[src/rtl/cpu_types_pkg.sv]
// Shared CPU types for the pipeline control blocks.
//   word_t      : 32-bit datapath word
//   regbits_t   : 5-bit register file index
//   hz_state_t  : hazard controller FSM state (2-bit)
//   STALL_W / STALL_MAX : width and ceiling of the stall counter
package cpu_types_pkg;

  localparam int WORD_W  = 32;
  localparam int REG_W   = 5;
  localparam int STALL_W = 16;

  typedef logic [WORD_W-1:0] word_t;
  typedef logic [REG_W-1:0]  regbits_t;

  typedef enum logic [1:0] {
    RUN   = 2'd0,
    DWAIT = 2'd1,
    IWAIT = 2'd2,
    HALT  = 2'd3
  } hz_state_t;

  localparam logic [STALL_W-1:0] STALL_MAX = '1;

endpackage

[src/rtl/hazard_ctrl_if.sv]
// Port bundle for hazard_ctrl.
//   CLK                      : rising-edge clock (interface port)
//   nRST                     : synchronous active-low reset
//   ihit, dhit               : fetch / data access hit this cycle
//   exmem_dREN, exmem_dWEN   : load / store in EX/MEM
//   idex_dREN, idex_rt       : load in ID/EX and its destination
//   ifid_rs, ifid_rt         : sources of the IF/ID instruction
//   branch_taken, jump       : control-flow redirects
//   memwb_halt               : halt reached MEM/WB
//   pc_en..memwb_en          : advance enables
//   ifid_flush, idex_flush   : bubble insertion
//   halt, stall_cnt          : sticky halt, saturating stall count
// Modports: hc (the controller), tb (the driver side).
interface hazard_ctrl_if
  import cpu_types_pkg::*;
(
  input logic CLK
);
  logic               nRST;
  logic               ihit;
  logic               dhit;
  logic               exmem_dREN;
  logic               exmem_dWEN;
  logic               idex_dREN;
  regbits_t           idex_rt;
  regbits_t           ifid_rs;
  regbits_t           ifid_rt;
  logic               branch_taken;
  logic               jump;
  logic               memwb_halt;
  logic               pc_en;
  logic               ifid_en;
  logic               idex_en;
  logic               exmem_en;
  logic               memwb_en;
  logic               ifid_flush;
  logic               idex_flush;
  logic               halt;
  logic [STALL_W-1:0] stall_cnt;

  modport hc (
    input  CLK, nRST, ihit, dhit, exmem_dREN, exmem_dWEN, idex_dREN,
           idex_rt, ifid_rs, ifid_rt, branch_taken, jump, memwb_halt,
    output pc_en, ifid_en, idex_en, exmem_en, memwb_en,
           ifid_flush, idex_flush, halt, stall_cnt
  );

  modport tb (
    input  CLK, pc_en, ifid_en, idex_en, exmem_en, memwb_en,
           ifid_flush, idex_flush, halt, stall_cnt,
    output nRST, ihit, dhit, exmem_dREN, exmem_dWEN, idex_dREN,
           idex_rt, ifid_rs, ifid_rt, branch_taken, jump, memwb_halt
  );

endinterface

[src/rtl/hazard_detect.sv]
// Load-use hazard comparator (purely combinational).
//   dren_i     : load present in ID/EX
//   dst_i      : destination register of that load
//   rs_i, rt_i : source registers of the IF/ID instruction
//   load_use_o : IF/ID consumes a value the ID/EX load has not produced yet
module hazard_detect
  import cpu_types_pkg::*;
(
  input  logic     dren_i,
  input  regbits_t dst_i,
  input  regbits_t rs_i,
  input  regbits_t rt_i,
  output logic     load_use_o
);

  // $zero is never a real dependency, so a load targeting r0 never stalls.
  assign load_use_o = dren_i && (dst_i != '0) &&
                      ((dst_i == rs_i) || (dst_i == rt_i));

endmodule

[src/rtl/hazard_ctrl.sv]
// Pipeline hazard controller.
// Decides each cycle whether the pipe advances (instruction fetch ready and
// any EX/MEM data access satisfied), and which stage enables / flushes to
// raise for taken branches, load-use hazards and jumps. Tracks memory wait
// states with a small FSM, a sticky halt, and a saturating stall counter.
// Ports: single bundle hc (hazard_ctrl_if.hc), see hazard_ctrl_if for list.
module hazard_ctrl
  import cpu_types_pkg::*;
(
  hazard_ctrl_if.hc hc
);

  hz_state_t          state_q, state_d, state_eff;
  logic [STALL_W-1:0] stall_cnt_q, stall_cnt_d;
  logic               mem_op;
  logic               advance;
  logic               load_use;

  logic               pc_en, ifid_en, idex_en, exmem_en, memwb_en;
  logic               ifid_flush, idex_flush;

  function automatic logic [STALL_W-1:0] sat_inc(input logic [STALL_W-1:0] v);
    return (v == STALL_MAX) ? v : v + 1'b1;
  endfunction

  hazard_detect u_detect (
    .dren_i     (hc.idex_dREN),
    .dst_i      (hc.idex_rt),
    .rs_i       (hc.ifid_rs),
    .rt_i       (hc.ifid_rt),
    .load_use_o (load_use)
  );

  assign mem_op = hc.exmem_dREN | hc.exmem_dWEN;

  // While reset is held the outputs must already look like RUN, even if the
  // register still holds HALT or a wait state from before.
  assign state_eff = hc.nRST ? state_q : RUN;

  // In IWAIT the data hit has already been banked, so only ihit matters.
  always_comb begin
    advance = 1'b0;
    case (state_eff)
      RUN:     advance = hc.ihit & (~mem_op | hc.dhit);
      IWAIT:   advance = hc.ihit;
      default: advance = 1'b0;
    endcase
  end

  // Next-state: IWAIT doubles as the memory of a dhit seen while waiting.
  always_comb begin
    state_d = state_q;
    case (state_q)
      RUN: begin
        if (mem_op && !hc.dhit)                  state_d = DWAIT;
        else if (mem_op && hc.dhit && !hc.ihit)  state_d = IWAIT;
      end
      DWAIT: begin
        if (hc.dhit) state_d = hc.ihit ? RUN : IWAIT;
      end
      IWAIT: begin
        if (hc.ihit) state_d = RUN;
      end
      default: state_d = HALT;
    endcase
    if (hc.memwb_halt) state_d = HALT;
  end

  always_comb begin
    stall_cnt_d = stall_cnt_q;
    if (!advance && (state_q != HALT)) stall_cnt_d = sat_inc(stall_cnt_q);
  end

  // Enables / flushes: branch beats load-use beats jump, only when advancing.
  always_comb begin
    pc_en      = 1'b0;
    ifid_en    = 1'b0;
    idex_en    = 1'b0;
    exmem_en   = advance;
    memwb_en   = advance;
    ifid_flush = 1'b0;
    idex_flush = 1'b0;
    if (advance) begin
      pc_en   = 1'b1;
      ifid_en = 1'b1;
      idex_en = 1'b1;
      if (hc.branch_taken) begin
        ifid_flush = 1'b1;
        idex_flush = 1'b1;
      end else if (load_use) begin
        // Hold PC and IF/ID, let a bubble enter ID/EX.
        pc_en      = 1'b0;
        ifid_en    = 1'b0;
        idex_flush = 1'b1;
      end else if (hc.jump) begin
        ifid_flush = 1'b1;
      end
    end
  end

  assign hc.pc_en      = pc_en;
  assign hc.ifid_en    = ifid_en;
  assign hc.idex_en    = idex_en;
  assign hc.exmem_en   = exmem_en;
  assign hc.memwb_en   = memwb_en;
  assign hc.ifid_flush = ifid_flush;
  assign hc.idex_flush = idex_flush;
  assign hc.halt       = (state_eff == HALT);
  assign hc.stall_cnt  = stall_cnt_q;

  // State register boundary
  always_ff @(posedge hc.CLK) begin
    if (!hc.nRST) begin
      state_q     <= RUN;
      stall_cnt_q <= '0;
    end else begin
      state_q     <= state_d;
      stall_cnt_q <= stall_cnt_d;
    end
  end

endmodule

[src/flat_wrapper.sv]
// flat-port wrapper written by rule: the top's interface ports become plain ports
module hazard_ctrl_flat import cpu_types_pkg::*;
  (CLK, hc_nRST, hc_ihit, hc_dhit, hc_exmem_dREN, hc_exmem_dWEN, hc_idex_dREN, hc_idex_rt, hc_ifid_rs, hc_ifid_rt, hc_branch_taken, hc_jump, hc_memwb_halt, hc_pc_en, hc_ifid_en, hc_idex_en, hc_exmem_en, hc_memwb_en, hc_ifid_flush, hc_idex_flush, hc_halt, hc_stall_cnt);
  hazard_ctrl_if hc_i (.CLK(CLK));
  input wire logic CLK;
  input wire logic [$bits(hc_i.nRST)-1:0] hc_nRST;
  input wire logic [$bits(hc_i.ihit)-1:0] hc_ihit;
  input wire logic [$bits(hc_i.dhit)-1:0] hc_dhit;
  input wire logic [$bits(hc_i.exmem_dREN)-1:0] hc_exmem_dREN;
  input wire logic [$bits(hc_i.exmem_dWEN)-1:0] hc_exmem_dWEN;
  input wire logic [$bits(hc_i.idex_dREN)-1:0] hc_idex_dREN;
  input wire logic [$bits(hc_i.idex_rt)-1:0] hc_idex_rt;
  input wire logic [$bits(hc_i.ifid_rs)-1:0] hc_ifid_rs;
  input wire logic [$bits(hc_i.ifid_rt)-1:0] hc_ifid_rt;
  input wire logic [$bits(hc_i.branch_taken)-1:0] hc_branch_taken;
  input wire logic [$bits(hc_i.jump)-1:0] hc_jump;
  input wire logic [$bits(hc_i.memwb_halt)-1:0] hc_memwb_halt;
  output wire logic [$bits(hc_i.pc_en)-1:0] hc_pc_en;
  output wire logic [$bits(hc_i.ifid_en)-1:0] hc_ifid_en;
  output wire logic [$bits(hc_i.idex_en)-1:0] hc_idex_en;
  output wire logic [$bits(hc_i.exmem_en)-1:0] hc_exmem_en;
  output wire logic [$bits(hc_i.memwb_en)-1:0] hc_memwb_en;
  output wire logic [$bits(hc_i.ifid_flush)-1:0] hc_ifid_flush;
  output wire logic [$bits(hc_i.idex_flush)-1:0] hc_idex_flush;
  output wire logic [$bits(hc_i.halt)-1:0] hc_halt;
  output wire logic [$bits(hc_i.stall_cnt)-1:0] hc_stall_cnt;
  assign hc_i.nRST = hc_nRST;
  assign hc_i.ihit = hc_ihit;
  assign hc_i.dhit = hc_dhit;
  assign hc_i.exmem_dREN = hc_exmem_dREN;
  assign hc_i.exmem_dWEN = hc_exmem_dWEN;
  assign hc_i.idex_dREN = hc_idex_dREN;
  assign hc_i.idex_rt = hc_idex_rt;
  assign hc_i.ifid_rs = hc_ifid_rs;
  assign hc_i.ifid_rt = hc_ifid_rt;
  assign hc_i.branch_taken = hc_branch_taken;
  assign hc_i.jump = hc_jump;
  assign hc_i.memwb_halt = hc_memwb_halt;
  assign hc_pc_en = hc_i.pc_en;
  assign hc_ifid_en = hc_i.ifid_en;
  assign hc_idex_en = hc_i.idex_en;
  assign hc_exmem_en = hc_i.exmem_en;
  assign hc_memwb_en = hc_i.memwb_en;
  assign hc_ifid_flush = hc_i.ifid_flush;
  assign hc_idex_flush = hc_i.idex_flush;
  assign hc_halt = hc_i.halt;
  assign hc_stall_cnt = hc_i.stall_cnt;
  hazard_ctrl u_core (.hc(hc_i));
endmodule
[config.mk]
export PLATFORM = asap7
export DESIGN_NAME = hazard_ctrl_flat
export DESIGN_NICKNAME = d
export VERILOG_FILES = /design/src/rtl/cpu_types_pkg.sv /design/src/rtl/hazard_ctrl_if.sv /design/src/rtl/hazard_detect.sv /design/src/rtl/hazard_ctrl.sv /design/src/flat_wrapper.sv
export SDC_FILE = /design/constraint.sdc
export NUM_CORES = 1
export LEC_CHECK = 0
export ABC_AREA = 1
export BUFFER_PORTS_ARGS = -buffer_cell BUFx4_ASAP7_75t_R
export CORE_UTILIZATION = 58
export CORNER = BC
export DETAILED_ROUTE_END_ITERATION = 10
export PLACE_DENSITY_LB_ADDON = 0.05
export RECOVER_POWER = 25
export SLEW_MARGIN = 5
export SYNTH_ARGS = -nofsm -noshare
export SYNTH_HDL_FRONTEND = slang
export SYNTH_HIERARCHICAL = 1
export SYNTH_MINIMUM_KEEP_SIZE = 0
export SYNTH_SLANG_ARGS = --single-unit
[constraint.sdc]
# times in ps, capacitances in fF
create_clock -name CLK -period 325 [get_ports CLK]
set_input_delay 65 -clock CLK [delete_from_list [all_inputs] [get_ports CLK]]
set_output_delay 65 -clock CLK [all_outputs]
set_load 2 [all_outputs]
# Word level (Yosys, flattened, before mapping)
# Index checks and enable logic that the tools add are counted.
# Widths: inputs -> output; s select.
[classes] n_addsub=1 mul=0 div_mod_pow=0 n_lt_le_gt_ge=0 n_eq_ne=11 shift=0 muxes=20 bitwise_logic=5 n_reduce_logical=15
[op_table] op="$add 16x1->16 const B" count=1
[op_table] op="$eq 16x16->1 const B" count=1
[op_table] op="$mux 2" count=7
[op_table] op="$mux 1" count=11
[op_table] op="$eq 5x5->1" count=2
[op_table] op="$eq 2x2->1 const B" count=3
[op_table] op="$logic_and 1x1->1" count=6
[op_table] op="$ne 3x3->1 const B" count=2
[op_table] op="$pmux 2 s3" count=1
[op_table] op="$reduce_bool 5->1" count=1
[op_table] op="$logic_not 2->1" count=2
[op_table] op="$ne 4x2->1 const B" count=1
[op_table] op="$logic_not 1->1" count=3
[op_table] op="$reduce_and 3->1" count=1
[op_table] op="$eq 2x1->1 const B" count=1
[op_table] op="$ne 2x2->1 const B" count=1
[op_table] op="$not 1->1" count=2
[op_table] op="$or 1x1->1" count=2
[op_table] op="$pmux 1 s2" count=1
[op_table] op="$reduce_and 2->1" count=1
[op_table] op="$and 1x1->1" count=1
[op_table] op="$logic_or 1x1->1" count=1
[word_totals] register_bits=18 latchBits=0 mem_bits_rw=0 rom_bits=0 input_bits=25 n_memories=0

# Depth between registers and ports, before layout
# Gate-level depths: netlist of the first run.
[logic_depth] word_depth=8 depth_mapped=10 mapped_depth_nobuf=8

# Cells and area by module
# The synthesis of the first run kept the hierarchy.
[modules_own_cells] mod="hazard_ctrl" instances=1 cells_per_inst=175 area_each_um2=20.412
[modules_own_cells] mod="hazard_detect" instances=1 cells_per_inst=19 area_each_um2=2.697

# Worst setup path before layout of the first run
# No wires, ideal clock.
[synth_timing] kind="input port to output port" startpoint="input port hc_nRST" endpoint="output port hc_ifid_flush" arrival_ps=177.2 t_required_ps=260.0 slack_ps=82.8 stages=7 path_buffers=1 path_cell_list="BUFx6f INVx3 OA21x2 OAI21x1 INVx1 OA21x2 OA21x2"
[synth_via] elab_chain_len=4
[synth_lines] element="from (decl)" line_no="flat_wrapper.sv:6" rtl="input wire logic [$bits(hc_i.nRST)-1:0] hc_nRST;"
[synth_lines] element="$mux 2 *" line_no="hazard_ctrl.sv:38" rtl="assign state_eff = hc.nRST ? state_q : RUN;"
[synth_lines] element="$eq 2x2->1 / $logic_not 2->1 (equally long branches)" line_no="hazard_ctrl.sv:43" rtl="case (state_eff)"
[synth_lines] element="$pmux 1 s2 *" line_no="hazard_ctrl.sv:43"
[synth_lines] element="named net hc_exmem_en" line_no="flat_wrapper.sv:21" rtl="output wire logic [$bits(hc_i.exmem_en)-1:0] hc_exmem_en;"
[synth_lines] element="$mux 1 *" line_no="hazard_ctrl.sv:83" rtl="if (advance) begin"
[synth_lines] element="to (decl)" line_no="flat_wrapper.sv:23" rtl="output wire logic [$bits(hc_i.ifid_flush)-1:0] hc_ifid_flush;"
# The timed path passes the listed nets; every way through them passes the cells marked *.

# Worst setup path in the final report of the first run
[layout_timing] startpoint="input port hc_nRST" endpoint="output port hc_ifid_flush"
[layout_via] elab_chain_len=4
[layout_lines] element="$mux 2 *" line_no="hazard_ctrl.sv:38"
[layout_lines] element="$eq 2x2->1 / $logic_not 2->1 (equally long branches)" line_no="hazard_ctrl.sv:43"
[layout_lines] element="$pmux 1 s2 *" line_no="hazard_ctrl.sv:43"
[layout_lines] element="$mux 1 *" line_no="hazard_ctrl.sv:83"
# Every way passes the cells marked *; elsewhere a longest branch is shown, timed or not.

==> flow_metrics.tcl, run 1 <==
set metrics [dict create \
    period_minus_slack_ps 265 \
    cts_resized 0 \
    drc 0 \
    dr.pass1.iters 2 \
    fmax_mhz 3780 \
    fp.dieArea_sq_um 69.1 \
    wl_per_cell_um 1.51 \
    cp_top_family "buffers and inverters" \
    ant_nets 0 \
    end_kind "output port" \
    cp_common_cell "OA21x2" \
    rows 23 \
    cts_hold_buffers 0 \
    cp.arrival_ps 200 \
    clock_tree.root_cell "BUFx2" \
    path_class "in -> out" \
    placed_area_sq_um 28.7 \
    startpoint_type "input pin" \
    r2r_cells 6 \
    grt_usage_pct 8.33 \
    hpwl_um 370 \
    worst-path-stages 8 \
    crit_fanout 9 \
    path_cells "BUFx4 > INVx3 > OA21x2 > OAI21x1 > INVx1 > OA21x2 > OA21x2 > BUFx4" \
    dp.cells 282 \
    post-route-cell-area_sq_um 28.9 \
    crit_slowest_cell "BUFx4" \
    hp-class "reg -> reg" \
    syn_nets 219 \
    syn-cell-area_sq_um 23.1 \
    rsz0062_at_grt "no" \
    io_buffers 48 \
    cts.clk_slew.worst_paths_ps 24 \
    vias_per_cell 5.77 \
    yosys_warnings 34 \
    vias 1650 \
    r2r_slack_ps 99 \
    worst_pin_slew_ps 116 \
    crit_required_ps 260 \
    synth.avg_cell_area_sq_um 0.119 \
    grt-ovfl-total 0 \
    cts.sinks 18 \
    antenna_cells 0 \
    totalWireLength_um 432 \
    p_leak_uw 0.0179 \
    yosysUniqueCellTypes 29 \
    h-tree-depth 1 \
    drv_cap 0 \
    r2r_start "u_core/hc.stall_cnt[0]$_SDFFE_PN0P_" \
    layout-drive-gt1-share_pct 35.0 \
    final_cell_mix "BUFx4 (48), INVx1 (30), NAND2x1 (29), NOR2x1 (28)" \
    finalHoldViolations 0 \
    die-height_um 8.31 \
    grt_pass1_wl_um 744 \
    crit_buf_inv 4 \
    core_area_sq_um 38.9 \
    grt_max_degree 15 \
    rr_endpoint "u_core/hc.stall_cnt[14]$_SDFFE_PN0P_" \
    cts_tree "done" \
    status "finished, final reports clean" \
    die_w_um 8.31 \
    fin_skew_ps 2.31 \
    p_per_area_nw_per_um2 7420 \
    post-cts-setup-buffer-count 0 \
    peakVddDrop_mv 2.27 \
    cp_slowest_stage_delay_ps 23 \
    ys_seq_area_share_pct 22.7 \
    clock_latency_ps 34 \
    critPathLaunch "hc_nRST" \
    synth.ff_latch_count 18 \
    finalNonFillerCells 286 \
    initialDrtViolationCount 13 \
    finalSetupTns_ps 0 \
    netlist_instances 194 \
    final.period_utilization_pct 81.4 \
    syn_to_final_growth_pct 25.2 \
    max_slew_margin_pct 63.8 \
    ios 49 \
    cts_buffer_depth 2 \
    final_max_slew_viol_count 0 \
    cts_buffers 3 \
    utilization_pct 74.4 \
    final_common_cell "BUFx4" \
    final_nets 266 \
    finalSetupViolCount 0 \
    first_global_vias 1820 \
    endpoint "hc_ifid_flush" \
    gp_congestion 0.538 \
    start_util_pct 59.4 \
]
==> through the flow <==
stage	hold WS (ps)	total power (uW)	worst slack, ps
2_1_floorplan	37.8	151	82.8
3_3_place_gp	38.9	170	63.3
3_5_place_dp	39.9	171	60.6
4_1_cts	40.6	216	60.1
5_1_grt	42.9	220	55.7
6_report	40.8	215	60.4
==> cell type report <==
type	instances	area, sq um
inverters	31	1.39
fillers	241	9.96
clock buffers	4	0.335
repair buffers	49	4.99
multi-input cells	138	15.6
well taps	46	1.34
flip-flops and latches	18	5.25
==> cells in the mapped netlist <==
library cell	number	area [sq um]
AND2x2	5	0.437
AND3x1	2	0.175
AND4x1	1	0.102
AND4x2	1	0.117
AO21x1	3	0.262
AOI211x1	2	0.350
AOI21x1	18	2.10
AOI221x1	1	0.204
BUFx2	4	0.292
BUFx6f	3	0.437
DFFHQNx1	18	5.25
INVx1	27	1.18
INVx2	3	0.175
INVx3	1	0.0729
NAND2x1	29	2.54
NAND2x2	1	0.146
NAND3x1	3	0.481
NAND3x2	2	0.583
NOR2x1	27	2.36
NOR2x2	2	0.292
NOR3x1	2	0.321
OA21x2	6	0.612
OAI21x1	13	1.52
OR2x2	1	0.0875
OR4x1	1	0.102
OR4x2	1	0.117
XNOR2x2	2	0.321
XOR2x1	5	0.875
XOR2x2	10	1.60
==> report_power, final <==
group / internal [uW] / switching [uW]
clock: 19.9 / 27.8
sequential: 86.8 / 3.72
combinational: 35.8 / 40.7
==> registers in the layout, indices dropped and copies added (netlist names) <==
register	count
u_core/hc.stall_cnt	16
u_core/state_q	2
==> metal layers <==
layer	GRT usage [%]	vias to the layer above	wire [um]
M1	-	690	-
M2	14.9	878	147
M3	18.5	57	230
M4	3.48	25	30
M5	3.59	0	25
M6	0	0	0
M7	0	-	0
==> worst min path at each step <==
stage / startpoint / to / slack [ps] / depth (start not counted)
finish: u_core/hc.stall_cnt[15]$_SDFFE_PN0P_ / u_core/hc.stall_cnt[15]$_SDFFE_PN0P_ / 41 / 1
floorplan: u_core/hc.stall_cnt[15]$_SDFFE_PN0P_ / u_core/hc.stall_cnt[15]$_SDFFE_PN0P_ / 38 / 1
global route: u_core/hc.stall_cnt[15]$_SDFFE_PN0P_ / u_core/hc.stall_cnt[15]$_SDFFE_PN0P_ / 43 / 1
detailed placement: u_core/hc.stall_cnt[15]$_SDFFE_PN0P_ / u_core/hc.stall_cnt[15]$_SDFFE_PN0P_ / 40 / 1
global placement: u_core/hc.stall_cnt[15]$_SDFFE_PN0P_ / u_core/hc.stall_cnt[15]$_SDFFE_PN0P_ / 39 / 1
CTS: u_core/hc.stall_cnt[15]$_SDFFE_PN0P_ / u_core/hc.stall_cnt[15]$_SDFFE_PN0P_ / 41 / 1
==> cells by family after synthesis <==
| family | after synthesis | share of synthesized area, % |
|---|---|---|
| AO/OA/AOI/OAI | 43 | 21.8 |
| flip-flops | 18 | 22.7 |
| AND/OR/NAND/NOR | 78 | 34.0 |
| XOR/XNOR | 17 | 12.1 |
| buffers and inverters | 38 | 9.34 |
No activity file was read; power rests on OpenSTA's default activity.
==> run 2: changes to the inputs <==
--- a/config.mk
+++ b/config.mk
@@ -5,9 +5,9 @@
 export SDC_FILE = /design/constraint.sdc
 export NUM_CORES = 1
 export LEC_CHECK = 0
-export ABC_AREA = 1
+export ABC_AREA = 0
 export BUFFER_PORTS_ARGS = -buffer_cell BUFx4_ASAP7_75t_R
-export CORE_UTILIZATION = 58
+export CORE_UTILIZATION = 50
 export CORNER = BC
 export DETAILED_ROUTE_END_ITERATION = 10
 export PLACE_DENSITY_LB_ADDON = 0.05
==> constraint.sdc (replaced) <==
# times in ps, capacitances in fF
create_clock -name CLK -period 250 [get_ports CLK]
set_input_delay 50 -clock CLK [delete_from_list [all_inputs] [get_ports CLK]]
set_output_delay 50 -clock CLK [all_outputs]
set_load 2 [all_outputs]
==> flow_metrics.tcl, run 2 <==
set metrics [dict create \
    antenna_cells 0 \
    fin_skew_ps 2.53 \
    syn_to_final_growth_pct 39.3 \
    ys_top_cells_by_count "INVx1 (22), DFFHQNx1 (18), AND3x1 (9)" \
    hpwl_um 283 \
    netlist_instances 137 \
    final.period_utilization_pct 98.4 \
    cp_slowest_stage_delay_ps 30 \
    drv_cap 0 \
    p_per_area_nw_per_um2 10500 \
    totalWireLength_um 330 \
    startpoint_type "input pin" \
    final_max_slew_viol_count 0 \
    rsz0062_at_grt "no" \
    grt-ovfl-total 0 \
    yosysUniqueCellTypes 25 \
    synth.avg_cell_area_sq_um 0.120 \
    cp_top_family "compound AO/OA/AOI/OAI gates" \
    path_class "in -> out" \
    cts.clk_slew.worst_paths_ps 24 \
    core_area_sq_um 30.6 \
    synthArstFlopShare_pct 0 \
    grt_pass1_wl_um 551 \
    crit_slowest_cell "AND5x1" \
    p_leak_uw 0.0152 \
    cts_buffer_depth 2 \
    rows 20 \
    cp.arrival_ps 196 \
    wl_per_cell_um 1.44 \
    syn-cell-area_sq_um 16.5 \
    utilization_pct 75.1 \
    largest_reg_flops 16 \
    peakVddDrop_mv 5.67 \
    first_global_vias 1368 \
    synth_area_leader_cell "DFFHQNx1" \
    cts.sinks 18 \
    crit_fanout 3 \
    ys_seq_area_share_pct 31.8 \
    finalHoldViolations 0 \
    vias_per_cell 5.96 \
    hp-class "in -> reg" \
    clock_latency_ps 33 \
    status "finished, final reports clean" \
    finalSetupViolCount 0 \
    gp_congestion 0.509 \
    yosys_warnings 34 \
    cts_buffers 3 \
    final_cell_mix "BUFx4 (48), INVx1 (22), DFFHQNx1 (18), AND3x1 (9)" \
    initialDrtViolationCount 51 \
    clock_tree.root_cell "BUFx2" \
    final_common_cell "BUFx4" \
    fmax_mhz 4070 \
    synth_area_leaders "DFFHQNx1 (32%), XNOR2x2 (7.8%), INVx1 (5.8%)" \
    dp.cells 225 \
    grt_usage_pct 7.03 \
    max_slew_margin_pct 80.3 \
    vias 1364 \
    period_minus_slack_ps 246 \
    ant_nets 0 \
    drc 0 \
    syn_nets 162 \
    synth_flop_cell "DFFHQNx1" \
    synth.ff_latch_count 18 \
    fp.dieArea_sq_um 60.0 \
    crit_buf_inv 3 \
    dr.pass1.iters 2 \
    fill_cells 158 \
    finalNonFillerCells 229 \
    ios 49 \
    seq_area_sq_um 5.25 \
    final_nets 215 \
    cts_tree "done" \
    yosysTopAreaCellShare_pct 31.8 \
    worst_pin_slew_ps 63.1 \
    die-height_um 7.75 \
    path_cells "BUFx4 > XNOR2x2 > AND5x1 > OA211x2 > INVx1 > OA21x2 > OA21x2 > BUFx4" \
    finalSetupTns_ps 0 \
    multi_input_area_sq_um 9.86 \
    h-tree-depth 1 \
    yosysMostFrequentCell "INVx1" \
    post-cts-setup-buffer-count 0 \
    start_util_pct 53.9 \
    cts_resized 0 \
    die_w_um 7.75 \
    grt_max_degree 18 \
    cts_hold_buffers 0 \
    layout-drive-gt1-share_pct 46.6 \
    io_buffers 48 \
    crit_required_ps 200 \
    end_kind "output port" \
]
run 2: cell types whose count changed after synthesis, moves of 5 or more:
cell / delta
AND3x1: +7
AOI21x1: -14
INVx1: -5
NAND2x1: -22
NOR2x1: -21
OAI21x1: -9
OR3x1: +8
OR4x1: +7
XNOR2x2: +6
XOR2x1: -5
XOR2x2: -10
run 2: worst reg2reg max path, stage by stage, from the launching register on:
cell and delay (ps):
DFFHQNx1 41, OR4x2 39, OR3x1 29, OR4x1 34, OR4x1 35, OR5x1 36, AOI21x1 9
run 2: path summary, 6_finish.rpt:
check	start	end	slack [ps]	cells after the start
hold / removal	hc_memwb_halt	u_core/state_q[1]$_SDFFE_PN0P_	35	2
setup / recovery	hc_idex_rt[3]	hc_ifid_flush	4	8
hold reg to reg	u_core/hc.stall_cnt[15]$_SDFFE_PN0P_	u_core/hc.stall_cnt[15]$_SDFFE_PN0P_	40	1
setup reg to reg	u_core/hc.stall_cnt[3]$_SDFFE_PN0P_	u_core/hc.stall_cnt[14]$_SDFFE_PN0P_	19	6
run 2: cell type report:
class | count | area share, %
multi-input cells | 91 | 42.9
repair buffers | 54 | 23.6
inverters | 22 | 4.19
flip-flops and latches | 18 | 22.8
well taps | 40 | 5.07
clock buffers | 4 | 1.46
run 2: kinds of logic after synthesis:
group                     share of synthesized area [%]
and+or+nand+nor                                    32.3
buffers and inverters                              8.48
AOI/OAI and AO/OA                                  15.4
DFF                                                31.8
xor gates and xnor gates                           12.0
run 2: per-layer routing:
metal | track usage [%] | vias to the layer above | wire length [um]
M1 | - | 567 | -
M2 | 14.8 | 692 | 120
M3 | 13.0 | 90 | 151
M4 | 4.20 | 15 | 46
M5 | 2.65 | 0 | 12
M6 | 0 | 0 | 0
M7 | 0 | - | 0
run 2: where the power goes:
group | internal (uW) | total [uW] | switching [uW]
Clock | 25.9 | 60.6 | 34.7
Sequential | 111 | 114 | 3.22
Combinational | 39.8 | 65.5 | 25.7
Total | 177 | 240 | 63.6
run 2: through the flow:
| stage | hold WS [ps] | instance area (sq um) | total power (uW) | worst slack [ps] |
|---|---|---|---|---|
| 3_5_place_dp | 39.2 | 22.7 | 184 | 5.34 |
| 5_1_grt | 33.9 | 23.0 | 246 | 1.27 |
| 2_1_floorplan | 37.8 | 16.5 | 155 | 17.6 |
| 6_report | 34.7 | 23.0 | 240 | 4.01 |
| 3_3_place_gp | 39.0 | 22.7 | 184 | 6.44 |
| 4_1_cts | 34.6 | 23.0 | 242 | 4.14 |
==> run 3: changes to the inputs <==
--- a/config.mk
+++ b/config.mk
@@ -6,7 +6,7 @@
 export NUM_CORES = 1
 export LEC_CHECK = 0
 export ABC_AREA = 0
-export BUFFER_PORTS_ARGS = -buffer_cell BUFx4_ASAP7_75t_R
+export BUFFER_PORTS_ARGS = -buffer_cell BUFx2_ASAP7_75t_R
 export CORE_UTILIZATION = 50
 export CORNER = BC
 export DETAILED_ROUTE_END_ITERATION = 10
==> flow_metrics.tcl, run 3 (same netlist as run 2, synthesis figures left out) <==
set metrics [dict create \
    holdCritStartpoint "hc_memwb_halt" \
    finalSetupViolCount 0 \
    critPathLaunch "hc_idex_rt[3]" \
    largest_reg_flops 16 \
    syn_to_final_growth_pct 29.6 \
    r2r_slack_ps 13 \
    cts_tree "done" \
    rows 20 \
    fmax_mhz 4180 \
    clkPwrFrac_pct 22.3 \
    wl_per_cell_um 1.49 \
    cts_resized 0 \
    first_global_vias 1446 \
    finalSetupTns_ps 0 \
    hold_path_depth 2 \
    r2r_cells 6 \
    fin_skew_ps 2.28 \
    fill_cells 187 \
    peakVddDrop_mv 5.31 \
    switching_share_pct 28.0 \
    max_slew_margin_pct 80.0 \
    drc 0 \
    ant_nets 0 \
    antenna_cells 0 \
    p_sw_uw 61.8 \
    dr.pass1.iters 3 \
    period_minus_slack_ps 239 \
    utilization_pct 69.9 \
    final_cell_mix "BUFx2 (51), INVx1 (22), DFFHQNx1 (18), AND3x1 (9)" \
    crit_slowest_cell "AND5x1" \
    fp.dieArea_sq_um 60.0 \
    finalHoldViolations 0 \
    vias 1380 \
    start_util_pct 53.9 \
    final_nets 214 \
    crit_buf_inv 3 \
    path_cells "BUFx2 > XNOR2x2 > AND5x1 > OA211x2 > INVx1 > OA21x2 > OA21x2 > BUFx2" \
    r2r_start "u_core/hc.stall_cnt[1]$_SDFFE_PN0P_" \
    min_to "u_core/state_q[1]$_SDFFE_PN0P_" \
    layout-drive-gt1-share_pct 46.0 \
    final.period_utilization_pct 95.6 \
    totalWireLength_um 339 \
    rsz0062_at_grt "no" \
    combPwrFrac_pct 25.8 \
    drv_cap 0 \
    end_kind "output port" \
    clock_tree.root_cell "BUFx2" \
    hp-class "in -> reg" \
    cts_buffer_depth 2 \
    final_common_cell "BUFx2" \
    crit_required_ps 200 \
    cp.arrival_ps 189 \
    p_leak_uw 0.0134 \
    pwr-share-seq_pct 51.9 \
    clock_latency_ps 33 \
    die_w_um 7.75 \
    finalPower_uw 220 \
    p_int_uw 159 \
    path_class "in -> out" \
    grt_pass1_wl_um 570 \
    p_per_area_nw_per_um2 10300 \
    status "finished, final reports clean" \
    startpoint_type "input pin" \
    hpwl_um 289 \
    rr_endpoint "u_core/hc.stall_cnt[14]$_SDFFE_PN0P_" \
    multi_input_area_sq_um 9.86 \
    cts_buffers 3 \
    cts.clk_slew.worst_paths_ps 22 \
    vias_per_cell 6.08 \
    crit_fanout 3 \
    cp_slowest_stage_delay_ps 30 \
    grt_max_degree 18 \
    hold-worst-slack_ps 30.5 \
    gp_congestion 0.517 \
    core_area_sq_um 30.6 \
    worst_pin_slew_ps 64.0 \
    post-cts-setup-buffer-count 0 \
    grt_usage_pct 7.31 \
    cts_hold_buffers 0 \
    io_buffers 48 \
    final_max_slew_viol_count 0 \
    grt-ovfl-total 0 \
    die-height_um 7.75 \
    h-tree-depth 1 \
    ios 49 \
    initialDrtViolationCount 36 \
    cp_top_family "compound AO/OA/AOI/OAI gates" \
    seq_area_sq_um 5.25 \
    cts.sinks 18 \
]
[run 3: cell count changes in the layout (fill, tap and decap cells not counted), sizes merged]
cell  previous run  this run
BUF             58        56
[run 3: metal layers]
metal / global-route usage, % / wire length [um] / vias up
M1: - / - / 564
M2: 14.1 / 121 / 707
M3: 14.9 / 160 / 93
M4: 3.92 / 44 / 16
M5: 2.86 / 13 / 0
M6: 0 / 0 / 0
M7: 0 / 0 / -
[run 3: power by group through the flow]
stage / logic (uW) / clock network, uW / registers, uW
floorplan: 35.9 / 0 / 119
global placement: 56.2 / 0 / 119
detailed placement: 56.9 / 0 / 119
CTS: 57.1 / 49.1 / 114
global route: 59.0 / 52.0 / 114
finish: 56.8 / 49.1 / 114
[run 3: area by class of cell]
class                      instances  area share, %
sequential                        18           24.5
inverter                          22           4.50
timing repair buffer              53           18.4
clock buffer                       3           1.02
multi-input combinational         91           46.1
tap                               40           5.45
[run 3: worst register-to-register path: stages (launching register included)]
cell and delay, ps:
DFFHQNx1 42, OR4x2 38, OR3x1 30, OR4x1 34, OR4x1 35, OR5x1 37
AOI21x1 10
[run 3: how the worst max path moves through the flow]
stage	endpoint	cells after the start	slack, ps
2_1_floorplan	u_core/hc.stall_cnt[14]$_SDFFE_PN0P_	6	18
3_3_place_gp	hc_ifid_flush	8	14
3_5_place_dp	hc_ifid_flush	8	12
4_1_cts	hc_ifid_flush	8	12
5_1_grt	u_core/hc.stall_cnt[14]$_SDFFE_PN0P_	6	8
6_report	hc_ifid_flush	8	11
[run 3: through the flow]
| step | cells | instance area (sq um) | worst slack [ps] |
|---|---|---|---|
| 6_report | 227 | 21.4 | 11.0 |
| 3_3_place_gp | 224 | 21.2 | 13.6 |
| 3_5_place_dp | 224 | 21.2 | 12.2 |
| 2_1_floorplan | 137 | 16.5 | 17.6 |
| 5_1_grt | 227 | 21.4 | 7.80 |
| 4_1_cts | 227 | 21.4 | 11.6 |
